File: src/rtl/fetch_unit.sv
// Instruction fetch stage: owns the PC, issues instruction reads and fills the
// IF/ID pipeline register. A one-entry skid buffer catches an instruction that
// returns while decode is stalled, so it is not lost.
//
// Handshake: an instruction is taken from memory when iREN=1 and ihit=1 at a
// rising edge. It moves into IF/ID only when stall=0. With stall=1 it parks in
// the skid buffer and iREN drops until decode accepts it. flush wins over all
// other inputs and discards any ihit in the same cycle.
module fetch_unit #(
    parameter logic [31:0] PC_INIT   = 32'h00000000,
    parameter logic [31:0] HALT_WORD = 32'hFFFFFFFF
) (
    input  logic        CLK,
    input  logic        nRST,
    input  logic        ihit,
    input  logic [31:0] iload,
    input  logic        stall,
    input  logic        flush,
    input  logic [31:0] redirect_pc,
    output logic        iREN,
    output logic [31:0] imemaddr,
    output logic [31:0] instr_id,
    output logic [31:0] npc_id,
    output logic        valid_id,
    output logic [1:0]  fsm_state
);

    typedef enum logic [1:0] {
        FETCH  = 2'd0,
        HOLD   = 2'd1,
        HALTED = 2'd2
    } state_t;

    state_t      state;
    state_t      state_nxt;
    logic [31:0] pc;
    logic [31:0] pc_plus4;
    logic [31:0] skid_instr;
    logic [31:0] skid_npc;
    logic        skid_valid;

    // Modulo-2^32 increment; wraps naturally at the top of the address space.
    assign pc_plus4 = pc + 32'd4;

    // State register.
    always_ff @(posedge CLK or negedge nRST) begin
        if (!nRST) begin
            state <= FETCH;
        end else begin
            state <= state_nxt;
        end
    end

    // Next-state logic: flush overrides everything, halt word freezes fetch.
    always_comb begin
        state_nxt = state;
        if (flush) begin
            state_nxt = FETCH;
        end else begin
            case (state)
                FETCH: begin
                    if (ihit) begin
                        if (stall) begin
                            state_nxt = HOLD;
                        end else if (iload == HALT_WORD) begin
                            state_nxt = HALTED;
                        end
                    end
                end
                HOLD: begin
                    if (!stall) begin
                        state_nxt = (skid_instr == HALT_WORD) ? HALTED : FETCH;
                    end
                end
                HALTED: state_nxt = HALTED;
                default: state_nxt = FETCH;
            endcase
        end
    end

    // Output logic: read request depends on state only, address is the PC.
    always_comb begin
        iREN      = (state == FETCH);
        imemaddr  = pc;
        fsm_state = state;
    end

    // PC, IF/ID and skid buffer updates.
    always_ff @(posedge CLK or negedge nRST) begin
        if (!nRST) begin
            pc         <= PC_INIT;
            instr_id   <= 32'h0;
            npc_id     <= 32'h0;
            valid_id   <= 1'b0;
            skid_instr <= 32'h0;
            skid_npc   <= 32'h0;
            skid_valid <= 1'b0;
        end else if (flush) begin
            // Word-align the target; the younger fetch becomes a bubble.
            pc         <= redirect_pc & ~32'd3;
            instr_id   <= 32'h0;
            npc_id     <= 32'h0;
            valid_id   <= 1'b0;
            skid_valid <= 1'b0;
        end else begin
            case (state)
                FETCH: begin
                    if (!stall) begin
                        if (ihit) begin
                            instr_id <= iload;
                            npc_id   <= pc_plus4;
                            valid_id <= 1'b1;
                            // PC stays on the halt word so it is not fetched past.
                            if (iload != HALT_WORD) begin
                                pc <= pc_plus4;
                            end
                        end else begin
                            instr_id <= 32'h0;
                            npc_id   <= 32'h0;
                            valid_id <= 1'b0;
                        end
                    end else if (ihit) begin
                        skid_instr <= iload;
                        skid_npc   <= pc_plus4;
                        skid_valid <= 1'b1;
                    end
                end
                HOLD: begin
                    if (!stall) begin
                        instr_id   <= skid_instr;
                        npc_id     <= skid_npc;
                        valid_id   <= skid_valid;
                        skid_valid <= 1'b0;
                        if (skid_instr != HALT_WORD) begin
                            pc <= skid_npc;
                        end
                    end
                end
                default: begin
                    // HALTED: everything frozen until flush or reset.
                end
            endcase
        end
    end

endmodule
File: config.mk
export PLATFORM = ihp-sg13g2
export DESIGN_NAME = fetch_unit
export DESIGN_NICKNAME = d
export VERILOG_FILES = /design/src/rtl/fetch_unit.sv
export SDC_FILE = /design/constraint.sdc
export NUM_CORES = 1
export LEC_CHECK = 0
export ABC_CLOCK_PERIOD_IN_PS = 2200
export BUFFER_PORTS_ARGS = -buffer_cell sg13g2_buf_1
export CORE_ASPECT_RATIO = 0.6
export CORE_MARGIN = 17
export CORE_UTILIZATION = 49
export CTS_CLUSTER_DIAMETER = 150
export DETAILED_ROUTE_END_ITERATION = 6
export PLACE_DENSITY = 0.71
export SKIP_CTS_REPAIR_TIMING = 1
export SYNTH_ARGS = -nofsm -noshare
export SYNTH_HDL_FRONTEND = slang
export SYNTH_SLANG_ARGS = --single-unit
File: constraint.sdc
create_clock -name CLK -period 2.2 [get_ports CLK]
set_input_delay 0.44 -clock CLK [delete_from_list [all_inputs] [get_ports CLK]]
set_output_delay 0.44 -clock CLK [all_outputs]
set_load 0.03 [all_outputs]
# [Yosys cells after proc, flatten, opt, wreduce, memory -nomap -nowiden]
# Cells that the tools add are included.
# Widths: inputs -> output; s select.
[totals] inputBits=69 wordCells=64 output_inout_bits=100 register_bits=164
[op_classes] n_reduce_logical=7 muxes=34 eq_ne=13 n_addsub=1 bitwise=1
[op_table] operator="$mux 32" n=14
[op_table] operator="$pmux 32 s2" n=3
[op_table] operator="$eq 32x32->1 const B" n=2
[op_table] operator="$ne 32x32->1 const B" n=2
[op_table] operator="$add 32x3->32 const B" n=1
[op_table] operator="$ne 3x3->1 const B" n=5
[op_table] operator="$mux 2" n=6
[op_table] operator="$mux 1" n=8
[op_table] operator="$reduce_and 4->1" n=2
[op_table] operator="$pmux 2 s3" n=1
[op_table] operator="$reduce_and 3->1" n=2
[op_table] operator="$reduce_and 6->1" n=1
[op_table] operator="$ne 4x3->1 const B" n=1
[op_table] operator="$pmux 1 s2" n=2
[op_table] operator="$ne 3x2->1 const B" n=1
[op_table] operator="$reduce_bool 3->1" n=1
[op_table] operator="$eq 2x1->1 const B" n=1
[op_table] operator="$eq 2x2->1 const B" n=1
[op_table] operator="$logic_not 2->1" n=1
[op_table] operator="$not 1->1" n=1

# [Logic depth before layout (Yosys ltp)]
# Gate-level depths: netlist (run 1).
[logic_depth] depth_word=6 ltp_mapped=10 ltp_nobuf=6

# [Worst setup path after synthesis (run 1)]
# OpenSTA, ideal clock, no wires.
[synth_timing] path_kind="flip-flop to flip-flop" start="register pc[2] (netlist: imemaddr[2])" end="register pc[28] (netlist: imemaddr[28])" synth_period_minus_slack_ps=1547 path_stages_with_launch=10 arrival_time_ps=1429 t_required_ps=2083 path_buffers=3 setup_time_ps=117 path_slack_ps=653 cell_sequence="dfrbpq_1 buf_8 nand4_1 buf_4 nor4_2 nand3_1 buf_4 or4_1 a22oi_1 a21o_1"
[synth_between] elab_chain_len=6
[synth_rtl] item="start: declaration" line_no="36" text="logic [31:0] pc;"
[synth_rtl] item="start signal: assignment" line_no="100" text="pc <= redirect_pc & ~32'd3;"
[synth_rtl] item="start signal: assignment" line_no="115" text="pc <= pc_plus4;"
[synth_rtl] item="start signal: assignment" line_no="135" text="pc <= skid_npc;"
[synth_rtl] item="$add 32x3->32" line_no="43" text="assign pc_plus4 = pc + 32'd4;"
[synth_rtl] item="$mux 32" line_no="114" text="if (iload != HALT_WORD) begin"
[synth_rtl] item="$mux 32" line_no="109" text="if (ihit) begin"
[synth_rtl] item="$mux 32" line_no="108" text="if (!stall) begin"
[synth_rtl] item="$pmux 32 s2" line_no="106" text="case (state)"
[synth_rtl] item="$mux 32" line_no="98" text="end else if (flush) begin"
# Every way passes these cells. The select of a mux whose other input is x is not followed.
# A chain may end at the register's enable or synchronous reset.

# [Worst setup path after layout (run 1)]
[layout_timing] start="register pc[2] (netlist: imemaddr[2])" end="register pc[29] (netlist: imemaddr[29])"
# The elaborated chain is that of the path after synthesis.

==> run summary, run 1 <==
CP Max Fanout = 8
TNS Setup = 0 ps
Mapped Nets = 935
global route hottest layer = Metal2
Metal2 GRT Util = 0.2322
layout cell share with drive strength beyond 1 = 0.05970
# diodes = 0
switching share of power = 0.2220
site row count = 35
Buf+Inv Stages, Crit Path = 2
CP arrival = 2090 ps
Detail Route Antenna Nets = 0
PortBufs = 166
Fin. Hold Viols = 0
1st-pass router iterations = 4
Layout fillers = 1595
RePlAce Congestion = 0.5142
Die Wd = 259.5 um
drt total wl = 34.45 mm
library cells used by synthesis = 31
Non-Filler Instances = 1139
clk slew on worst S/H paths = 30 ps
Via density = 6.360
P per Cell Area = 525.0 nW/um^2
CP Launch Type = flop
number of CTS-inserted buffers = 49
1st-iter DRT viols = 352
design area = 18060 um^2
Placed Area = 16530 um^2
Top cell by count, worst path = nand4_1
WP data required = 2440 ps
Comb pwr share = 0.130
synth warn = 1
Clk Latency, worst-skew pair = 370 ps
I/O Pins = 169
fin. max-slew vios = 0
hold crit path type = flop to flop
Remaining DRCs = 0
total chip power = 9.480 mW
Clock power frac = 0.336
final net count = 1206
Die Ht = 169.3 um
Taps Inserted = 0
GRT Total Usage = 0.1029
Internal = 7.375 mW
Metal3 Use GR = 0.1846
min Tclk post-route = 1853 ps
via count = 7244
Post-DP HPWL = 26.88 mm
Layout Skew = 8.128 ps
Max Cap Viol = 0
max-fanout violation count = 1
Slew headroom = 0.8313
Switch Pwr = 2.105 mW
cells after synthesis = 866
delay of the slowest cell on the worst path = 300 ps
vias in the first global route = 7650
Yosys reg bits = 164
actual slew at the worst max-slew pin = 423.0 ps
CP Cell Sequence = nand4_1 > nor4_2 > buf_2 > buf_1 > nand4_1 > xnor2_1 > a221oi_1 > a21oi_1
Reg power frac = 0.534
Peak supply drop = 9.378 mV
most frequent cells in the layout = buf_1 (280), dfrbpq_1 (164), o21ai_1 (99), nand2_1 (92), a22oi_1 (76)
initial antenna violation count = 0
H-Tree Depth = 5
initial core utilization = 0.5020
global routing usage on Metal4 = 0.0001008
crit-path leading delay family = simple AND/OR/NAND/NOR gates
first-pass GRT wire length = 53.07 mm
unrepaired setup endpoints after global routing = false
TritonCTS clock tree = built
WHS = 278.8 ps
fmax = 539.6 MHz
P_leak = 835.6 nW
period utilization = 0.8423
area grow syn2layout = 20.77%
crit path capture type = flop
# placed instances = 1086
core area = 29780 um^2
status = finished with violations
Sink Count = 164
Die ar. = 43940 um^2
final setup vio count = 0
commonest non-fill, non-tap cell in the layout = buf_1
register area share after synthesis = 0.5374
slowest CP cell = nor4_2
GR Overflow Total = 0
largest net degree at the start of global routing = 17
Root Buffer = buf_8
failing checks = max-fanout violations
Clock Path Buffers = 3
Wirelength per Cell = 30.25 um
critical setup path kind = flop to flop
Post-Syn Area = 14950 um^2
synthesized area per cell = 17.27 um^2
## per-stage QoR
| stage | setup WS (ps) | utilization |
|---|---|---|
| finish | 346.9 | 0.6063 |
| global route | 144.5 | 0.6063 |
| CTS | 363.2 | 0.6063 |
| detailed placement | 308.2 | 0.5551 |
| global placement | 324.3 | 0.5551 |
| floorplan | 653.4 | - |
## cells by family (layout without fill, tap and decap cells)
logic type | after synthesis | in the layout | share of synthesized area
compound gates | 263 | 263 | 0.1758
xor+xnor | 29 | 29 | 0.02816
simple gates | 255 | 255 | 0.1458
buf+inv | 108 | 381 | 0.05583
flops | 164 | 164 | 0.5374
mux | 47 | 47 | 0.05704
## state kept, by name, indices dropped and copies added (netlist names)
register    cells
fsm_state       2
imemaddr       32
instr_id       32
npc_id         32
skid_instr     32
skid_npc       32
skid_valid      1
valid_id        1
## worst paths after layout
check / cells past startpoint / from / slack, ps / to
max: 8 / imemaddr[2] / 350 / imemaddr[29]
min: 2 / npc_id[9] / 280 / npc_id[9]
max reg2reg: 8 / imemaddr[2] / 350 / imemaddr[29]
min reg2reg: 2 / npc_id[9] / 280 / npc_id[9]
max in group asynchronous: 4 / nRST / 1190 / skid_instr[16]
min in group asynchronous: 1 / nRST / 370 / skid_npc[22]
## power groups by stage
| stage | Sequential [mW] | Clock, mW | Combinational (mW) |
|---|---|---|---|
| detailed placement | 5.09 | 0 | 1.23 |
| global placement | 5.07 | 0 | 1.21 |
| floorplan | 5.16 | 0 | 0.693 |
| finish | 5.06 | 3.19 | 1.24 |
| global route | 5.11 | 3.35 | 1.35 |
| CTS | 5.06 | 3.21 | 1.24 |
## worst register-to-register path, stage delays in order (launching register included)
cell and delay (ps):
dfrbpq_1 270, nand4_1 230, nor4_2 300, buf_2 180, buf_1 140, nand4_1 170, xnor2_1 200, a221oi_1 160
a21oi_1 80
## final cells by class
class	instances	area, um^2	share of cell area
clock inverters	4	21.77	0.001206
inverters	32	174.2	0.009645
repair buffers	296	2241	0.1241
clock buffers	49	1504	0.08329
flip-flops and latches	164	8034	0.4449
multi-input cells	594	6084	0.3369
## metal layers
metal	routed length, um	vias up
Metal1	-	3752
Metal2	16820	3361
Metal3	16940	126
Metal4	675	5
Metal5	17	-
## synth_stat cells
cell type | count | area share
nor2b_1 | 11 | 0.0067
a21oi_1 | 62 | 0.038
a221oi_1 | 7 | 0.0068
nor2_2 | 1 | 0.00073
a21o_1 | 19 | 0.016
o21ai_1 | 99 | 0.060
nor3_2 | 1 | 0.0011
nor2_1 | 56 | 0.027
a22oi_1 | 76 | 0.055
nand3b_1 | 1 | 0.00085
nor3_1 | 7 | 0.0042
buf_1 | 62 | 0.030
and4_1 | 2 | 0.0019
xor2_1 | 7 | 0.0068
buf_2 | 7 | 0.0042
or4_1 | 3 | 0.0029
dfrbpq_1 | 164 | 0.54
nand2b_1 | 8 | 0.0049
buf_4 | 2 | 0.0019
nor4_2 | 1 | 0.0015
and2_1 | 10 | 0.0061
nand3_1 | 20 | 0.012
nor4_1 | 8 | 0.0058
or2_1 | 2 | 0.0012
inv_1 | 32 | 0.012
xnor2_1 | 22 | 0.021
buf_8 | 5 | 0.0079
nand2_1 | 92 | 0.045
mux2_1 | 47 | 0.057
nand4_1 | 27 | 0.020
and3_1 | 5 | 0.0042
(Power assumes the default switching activity.)
==> inputs of run 2 (changes only) <==
--- a/config.mk
+++ b/config.mk
@@ -5,14 +5,14 @@
 export SDC_FILE = /design/constraint.sdc
 export NUM_CORES = 1
 export LEC_CHECK = 0
-export ABC_CLOCK_PERIOD_IN_PS = 2200
+export ABC_CLOCK_PERIOD_IN_PS = 1650
 export BUFFER_PORTS_ARGS = -buffer_cell sg13g2_buf_1
 export CORE_ASPECT_RATIO = 0.6
 export CORE_MARGIN = 17
 export CORE_UTILIZATION = 49
 export CTS_CLUSTER_DIAMETER = 150
 export DETAILED_ROUTE_END_ITERATION = 6
-export PLACE_DENSITY = 0.71
+export PLACE_DENSITY = 0.74
 export SKIP_CTS_REPAIR_TIMING = 1
 export SYNTH_ARGS = -nofsm -noshare
 export SYNTH_HDL_FRONTEND = slang
==> constraint.sdc (replaced) <==
create_clock -name CLK -period 1.65 [get_ports CLK]
set_input_delay 0.33 -clock CLK [delete_from_list [all_inputs] [get_ports CLK]]
set_output_delay 0.33 -clock CLK [all_outputs]
set_load 0.03 [all_outputs]
==> run summary, run 2 (synthesis gave the netlist of run 1 again) <==
CP Cell Sequence = buf_1 > nand4_1 > nor2_1 > and3_1 > xnor2_1 > a221oi_1 > mux2_1
delay of the slowest cell on the worst path = 240 ps (-60 ps)
Final WS setup = 147.6 ps (-199.3 ps)
Non-Filler Instances = 1185 (+4.0%)
Taps Inserted = 0 (unchanged)
design area = 18590 um^2 (+3.0%)
Wirelength per Cell = 29.78 um (-1.6%)
Storage cell area = 8034 um^2 (unchanged)
number of CTS-inserted buffers = 49 (unchanged)
site row count = 35 (unchanged)
1st-iter DRT viols = 398 (+13%)
TNS Setup = 0 ps (unchanged)
Sink Count = 164 (unchanged)
Peak supply drop = 7.598 mV (-19%)
max-fanout violation count = 1 (unchanged)
crit path capture type = flop
Metal3 Use GR = 0.1853 (+0.0007655)
status = finished with violations
initial antenna violation count = 0 (unchanged)
fmax = 665.6 MHz (+23%)
Detail Route Antenna Nets = 0 (unchanged)
Via density = 6.273 (-1.4%)
Clk Latency, worst-skew pair = 370 ps (about the same)
Remaining DRCs = 0 (unchanged)
Layout Skew = 7.195 ps (-0.9330 ps)
first-pass GRT wire length = 54.63 mm (+2.9%)
Die Ht = 169.3 um (unchanged)
failing checks = max-fanout violations
P_leak = 817.8 nW (-2.1%)
total chip power = 12.68 mW (+34%)
period utilization = 0.9106 (+0.06824)
CP arrival = 1750 ps (-340 ps)
drt total wl = 35.28 mm (+2.4%)
TritonCTS clock tree = built
GRT Total Usage = 0.1064 (+0.003493)
PortBufs = 166 (unchanged)
clk slew on worst S/H paths = 30 ps (about the same)
slowest CP cell = nand4_1
layout cell share with drive strength beyond 1 = 0.09198 (+0.03228)
WHS = 184.7 ps (-94.12 ps)
final net count = 1252 (+3.8%)
hold crit path type = primary input to flop
core area = 29780 um^2 (unchanged)
via count = 7433 (+2.6%)
global routing usage on Metal4 = 0.0005041 (+0.0004033)
Max Cap Viol = 0 (unchanged)
commonest non-fill, non-tap cell in the layout = buf_1
I/O Pins = 169 (unchanged)
Die ar. = 43940 um^2 (unchanged)
initial core utilization = 0.5020 (unchanged)
min Tclk post-route = 1502 ps (-350.7 ps)
Layout fillers = 1529 (-4.1%)
pre-CTS WS = -40.21 ps (-348.4 ps)
most frequent cells in the layout = buf_1 (288), dfrbpq_1 (164), o21ai_1 (99), nand2_1 (92), a22oi_1 (76)
P per Cell Area = 682.2 nW/um^2 (+30%)
area of the multi-input gates = 6109 um^2 (+0.42%)
Clock Path Buffers = 3 (unchanged)
# placed instances = 1129 (+4.0%)
area grow syn2layout = 24.35%
Post-DP HPWL = 27.66 mm (+2.9%)
WP data required = 1890 ps (-550 ps)
final setup vio count = 0 (unchanged)
largest net degree at the start of global routing = 17 (unchanged)
Layout Utilization = 0.6243 (+0.01797)
Fin. Hold Viols = 0 (unchanged)
global route hottest layer = Metal2
Metal2 GRT Util = 0.2469 (+0.01472)
CP Launch Type = flop
actual slew at the worst max-slew pin = 370.6 ps (-52.42 ps)
Placed Area = 17010 um^2 (+2.9%)
RePlAce Congestion = 0.5177 (+0.68%)
GR Overflow Total = 0 (unchanged)
# diodes = 0 (unchanged)
critical setup path kind = flop to flop
Slew headroom = 0.8522 (+0.02091)
Root Buffer = buf_8
crit-path leading delay family = simple AND/OR/NAND/NOR gates
H-Tree Depth = 5 (unchanged)
CP Max Fanout = 7 (-1)
Buf+Inv Stages, Crit Path = 1 (-1)
fin. max-slew vios = 0 (unchanged)
Die Wd = 259.5 um (unchanged)
vias in the first global route = 7972 (+4.2%)
1st-pass router iterations = 5 (+1)
[run 2: worst reg2reg max path, stage by stage, from the launching register on]
cell and delay, ps:
dfrbpq_1 190, buf_1 180, nand4_1 240, nor2_1 200, and3_1 180, xnor2_1 110
a221oi_1 160, mux2_1 130
[run 2: final cells by class]
cell class	instances	share of cell area
clock buffers	49	0.08089
clock inverters	4	0.001171
inverters	32	0.009368
multi-input cells	594	0.3286
flip-flops and latches	164	0.4321
repair buffers	342	0.1479
[run 2: worst paths after layout]
kind	slack [ps]	cells past startpoint	from	end
worst min register to register	280	2	instr_id[28]	instr_id[28]
worst max-delay path	150	7	imemaddr[7]	imemaddr[12]
worst max register to register	150	7	imemaddr[7]	imemaddr[12]
max in group asynchronous	660	4	nRST	imemaddr[30]
worst min-delay path	180	2	iload[18]	skid_instr[18]
min in group asynchronous	560	2	nRST	skid_npc[1]
[run 2: routing by layer]
metal   wire (um)  up-vias
Metal5          0        -
Metal3      16980      135
Metal2      17600     3457
Metal4        699        0
Metal1          -     3841
[run 2: where the power goes]
part | total, mW | switching (mW) | internal (mW)
Sequential | 6.71 | 0.390 | 6.32
Clock | 4.21 | 1.33 | 2.88
Combinational | 1.77 | 1.08 | 0.690
Total | 12.7 | 2.80 | 9.89
==> inputs of run 3 (changes only) <==
--- a/config.mk
+++ b/config.mk
@@ -5,14 +5,14 @@
 export SDC_FILE = /design/constraint.sdc
 export NUM_CORES = 1
 export LEC_CHECK = 0
-export ABC_CLOCK_PERIOD_IN_PS = 1650
+export ABC_CLOCK_PERIOD_IN_PS = 1880
 export BUFFER_PORTS_ARGS = -buffer_cell sg13g2_buf_1
 export CORE_ASPECT_RATIO = 0.6
 export CORE_MARGIN = 17
 export CORE_UTILIZATION = 49
 export CTS_CLUSTER_DIAMETER = 150
 export DETAILED_ROUTE_END_ITERATION = 6
-export PLACE_DENSITY = 0.74
+export PLACE_DENSITY = 0.71
 export SKIP_CTS_REPAIR_TIMING = 1
 export SYNTH_ARGS = -nofsm -noshare
 export SYNTH_HDL_FRONTEND = slang
==> constraint.sdc (replaced) <==
create_clock -name CLK -period 1.88 [get_ports CLK]
set_input_delay 0.376 -clock CLK [delete_from_list [all_inputs] [get_ports CLK]]
set_output_delay 0.376 -clock CLK [all_outputs]
set_load 0.03 [all_outputs]
==> run summary, run 3 (synthesis gave the netlist of run 1 again) <==
clk slew on worst S/H paths = 30 ps (about the same)
core area = 29780 um^2 (unchanged)
initial antenna violation count = 0 (unchanged)
fin. max-slew vios = 0 (unchanged)
H-Tree Depth = 5 (unchanged)
vias in the first global route = 7630 (-4.3%)
PortBufs = 166 (unchanged)
Die Wd = 259.5 um (unchanged)
Layout fillers = 1566 (+2.4%)
most frequent cells in the layout = buf_1 (274), dfrbpq_1 (164), o21ai_1 (99), nand2_1 (92), a22oi_1 (76)
area of the multi-input gates = 6084 um^2 (-0.42%)
flop-to-flop setup slack = 180 ps (+40 ps)
RePlAce Congestion = 0.5166 (-0.21%)
CP Max Fanout = 8 (+1)
period utilization = 0.9025 (-0.008025)
final setup vio count = 0 (unchanged)
Sink Count = 164 (unchanged)
Final WS setup = 183.2 ps (+35.66 ps)
Slew headroom = 0.8160 (-0.03615)
CP Launch Type = flop
P per Cell Area = 607.0 nW/um^2 (-11%)
GR Overflow Total = 0 (unchanged)
fmax = 589.4 MHz (-11%)
min Tclk post-route = 1697 ps (+194.3 ps)
layout cell share with drive strength beyond 1 = 0.07712 (-0.01486)
# diodes = 0 (unchanged)
commonest non-fill, non-tap cell in the layout = buf_1
Storage cell area = 8034 um^2 (unchanged)
Via density = 6.282 (+0.14%)
Clk Latency, worst-skew pair = 360 ps (about the same)
crit path capture type = flop
Peak supply drop = 16.36 mV (+120%)
status = finished with violations
Hold Crit Start = iload[9]
critical setup path kind = flop to flop
Max Cap Viol = 0 (unchanged)
GRT Total Usage = 0.1022 (-0.004279)
number of CTS-inserted buffers = 49 (unchanged)
1st-pass router iterations = 4 (-1)
first-pass GRT wire length = 52.86 mm (-3.2%)
area grow syn2layout = 22.04%
hold crit path type = primary input to flop
Remaining DRCs = 0 (unchanged)
1st-iter DRT viols = 282 (-29%)
TritonCTS clock tree = built
Taps Inserted = 0 (unchanged)
final net count = 1221 (-2.5%)
Fin. Hold Viols = 0 (unchanged)
WP data required = 2110 ps (+220 ps)
Die Ht = 169.3 um (unchanged)
I/O Pins = 169 (unchanged)
pre-CTS WS = 80.19 ps (+120.4 ps)
P_leak = 827.6 nW (+1.2%)
Clock Path Buffers = 3 (unchanged)
Post-DP HPWL = 27.24 mm (-1.5%)
worst hold path endpoint = skid_instr[9]
Hold Path Cell Cnt = 2 (unchanged)
via count = 7249 (-2.5%)
R2R cell count = 8 (+1)
initial core utilization = 0.5020 (unchanged)
site row count = 35 (unchanged)
failing checks = max-fanout violations
Detail Route Antenna Nets = 0 (unchanged)
Wirelength per Cell = 29.68 um (-0.33%)
Die ar. = 43940 um^2 (unchanged)
total chip power = 11.08 mW (-13%)
Layout Skew = 6.808 ps (-0.3869 ps)
drt total wl = 34.25 mm (-2.9%)
max-fanout violation count = 1 (unchanged)
largest net degree at the start of global routing = 17 (unchanged)
TNS Setup = 0 ps (unchanged)
CP arrival = 1920 ps (+170 ps)
actual slew at the worst max-slew pin = 461.3 ps (+90.64 ps)
unrepaired setup endpoints after global routing = false
FF-to-FF Start = imemaddr[11]
Layout Utilization = 0.6127 (-0.01164)
Root Buffer = buf_8
RR Endpoint = npc_id[26]
run 3: cell types whose count changed in the layout (fill, tap and decap cells not counted):
cell,delta
nor4_2,-2
buf_4,-4
buf_8,-3
nor2_1,+1
buf_1,-14
buf_2,-10
nor4_1,+2
nor2_2,-1
run 3: final cells by class:
type	count	share of cell area
Sequential cell	164	0.4403
Multi-Input combinational cell	594	0.3334
Timing Repair Buffer	311	0.1331
Clock buffer	49	0.08243
Inverter	32	0.009546
Clock inverter	4	0.001193
run 3: per-layer routing:
metal / part of all wire / up-vias / global-route usage / routed length [um]
Metal3: 0.49 / 118 / 0.1825 / 16910
Metal1: - / 3779 / - / -
Metal5: 0 / - / 0 / 0
Metal4: 0.019 / 0 / 0.001512 / 654
Metal2: 0.49 / 3352 / 0.2299 / 16690
run 3: critical path: stages, from the launching register on:
cell and delay, ps:
dfrbpq_1 230, nand3_1 200, nor4_2 210, buf_1 190, buf_2 150, buf_1 100, nand3_1 170, xnor2_1 180
o21ai_1 120
run 3: worst max-delay path by stage:
stage / start / end / slack, ps / depth (start not counted)
after detailed placement: iload[30] / imemaddr[12] / 80 / 8
after CTS: imemaddr[11] / npc_id[26] / 190 / 8
after global placement: flush / npc_id[24] / 110 / 8
after global routing: imemaddr[11] / npc_id[30] / 40 / 8
final: imemaddr[11] / npc_id[26] / 180 / 8
after floorplan: imemaddr[2] / imemaddr[28] / 330 / 9
run 3: through the flow:
stage	instance area, um^2	hold slack (ps)	cells
2_1_floorplan	14950	289.5	866
3_3_place_gp	16720	270.8	1101
3_5_place_dp	16720	275.8	1101
4_1_cts	18250	204.8	1154
5_1_grt	18250	209.1	1154
6_report	18250	229.9	1154
run 3: report_power, final:
group	switching, mW	internal, mW
Combinational	0.926	0.579
Clock	1.15	2.53
Sequential	0.350	5.54
Total	2.43	8.65
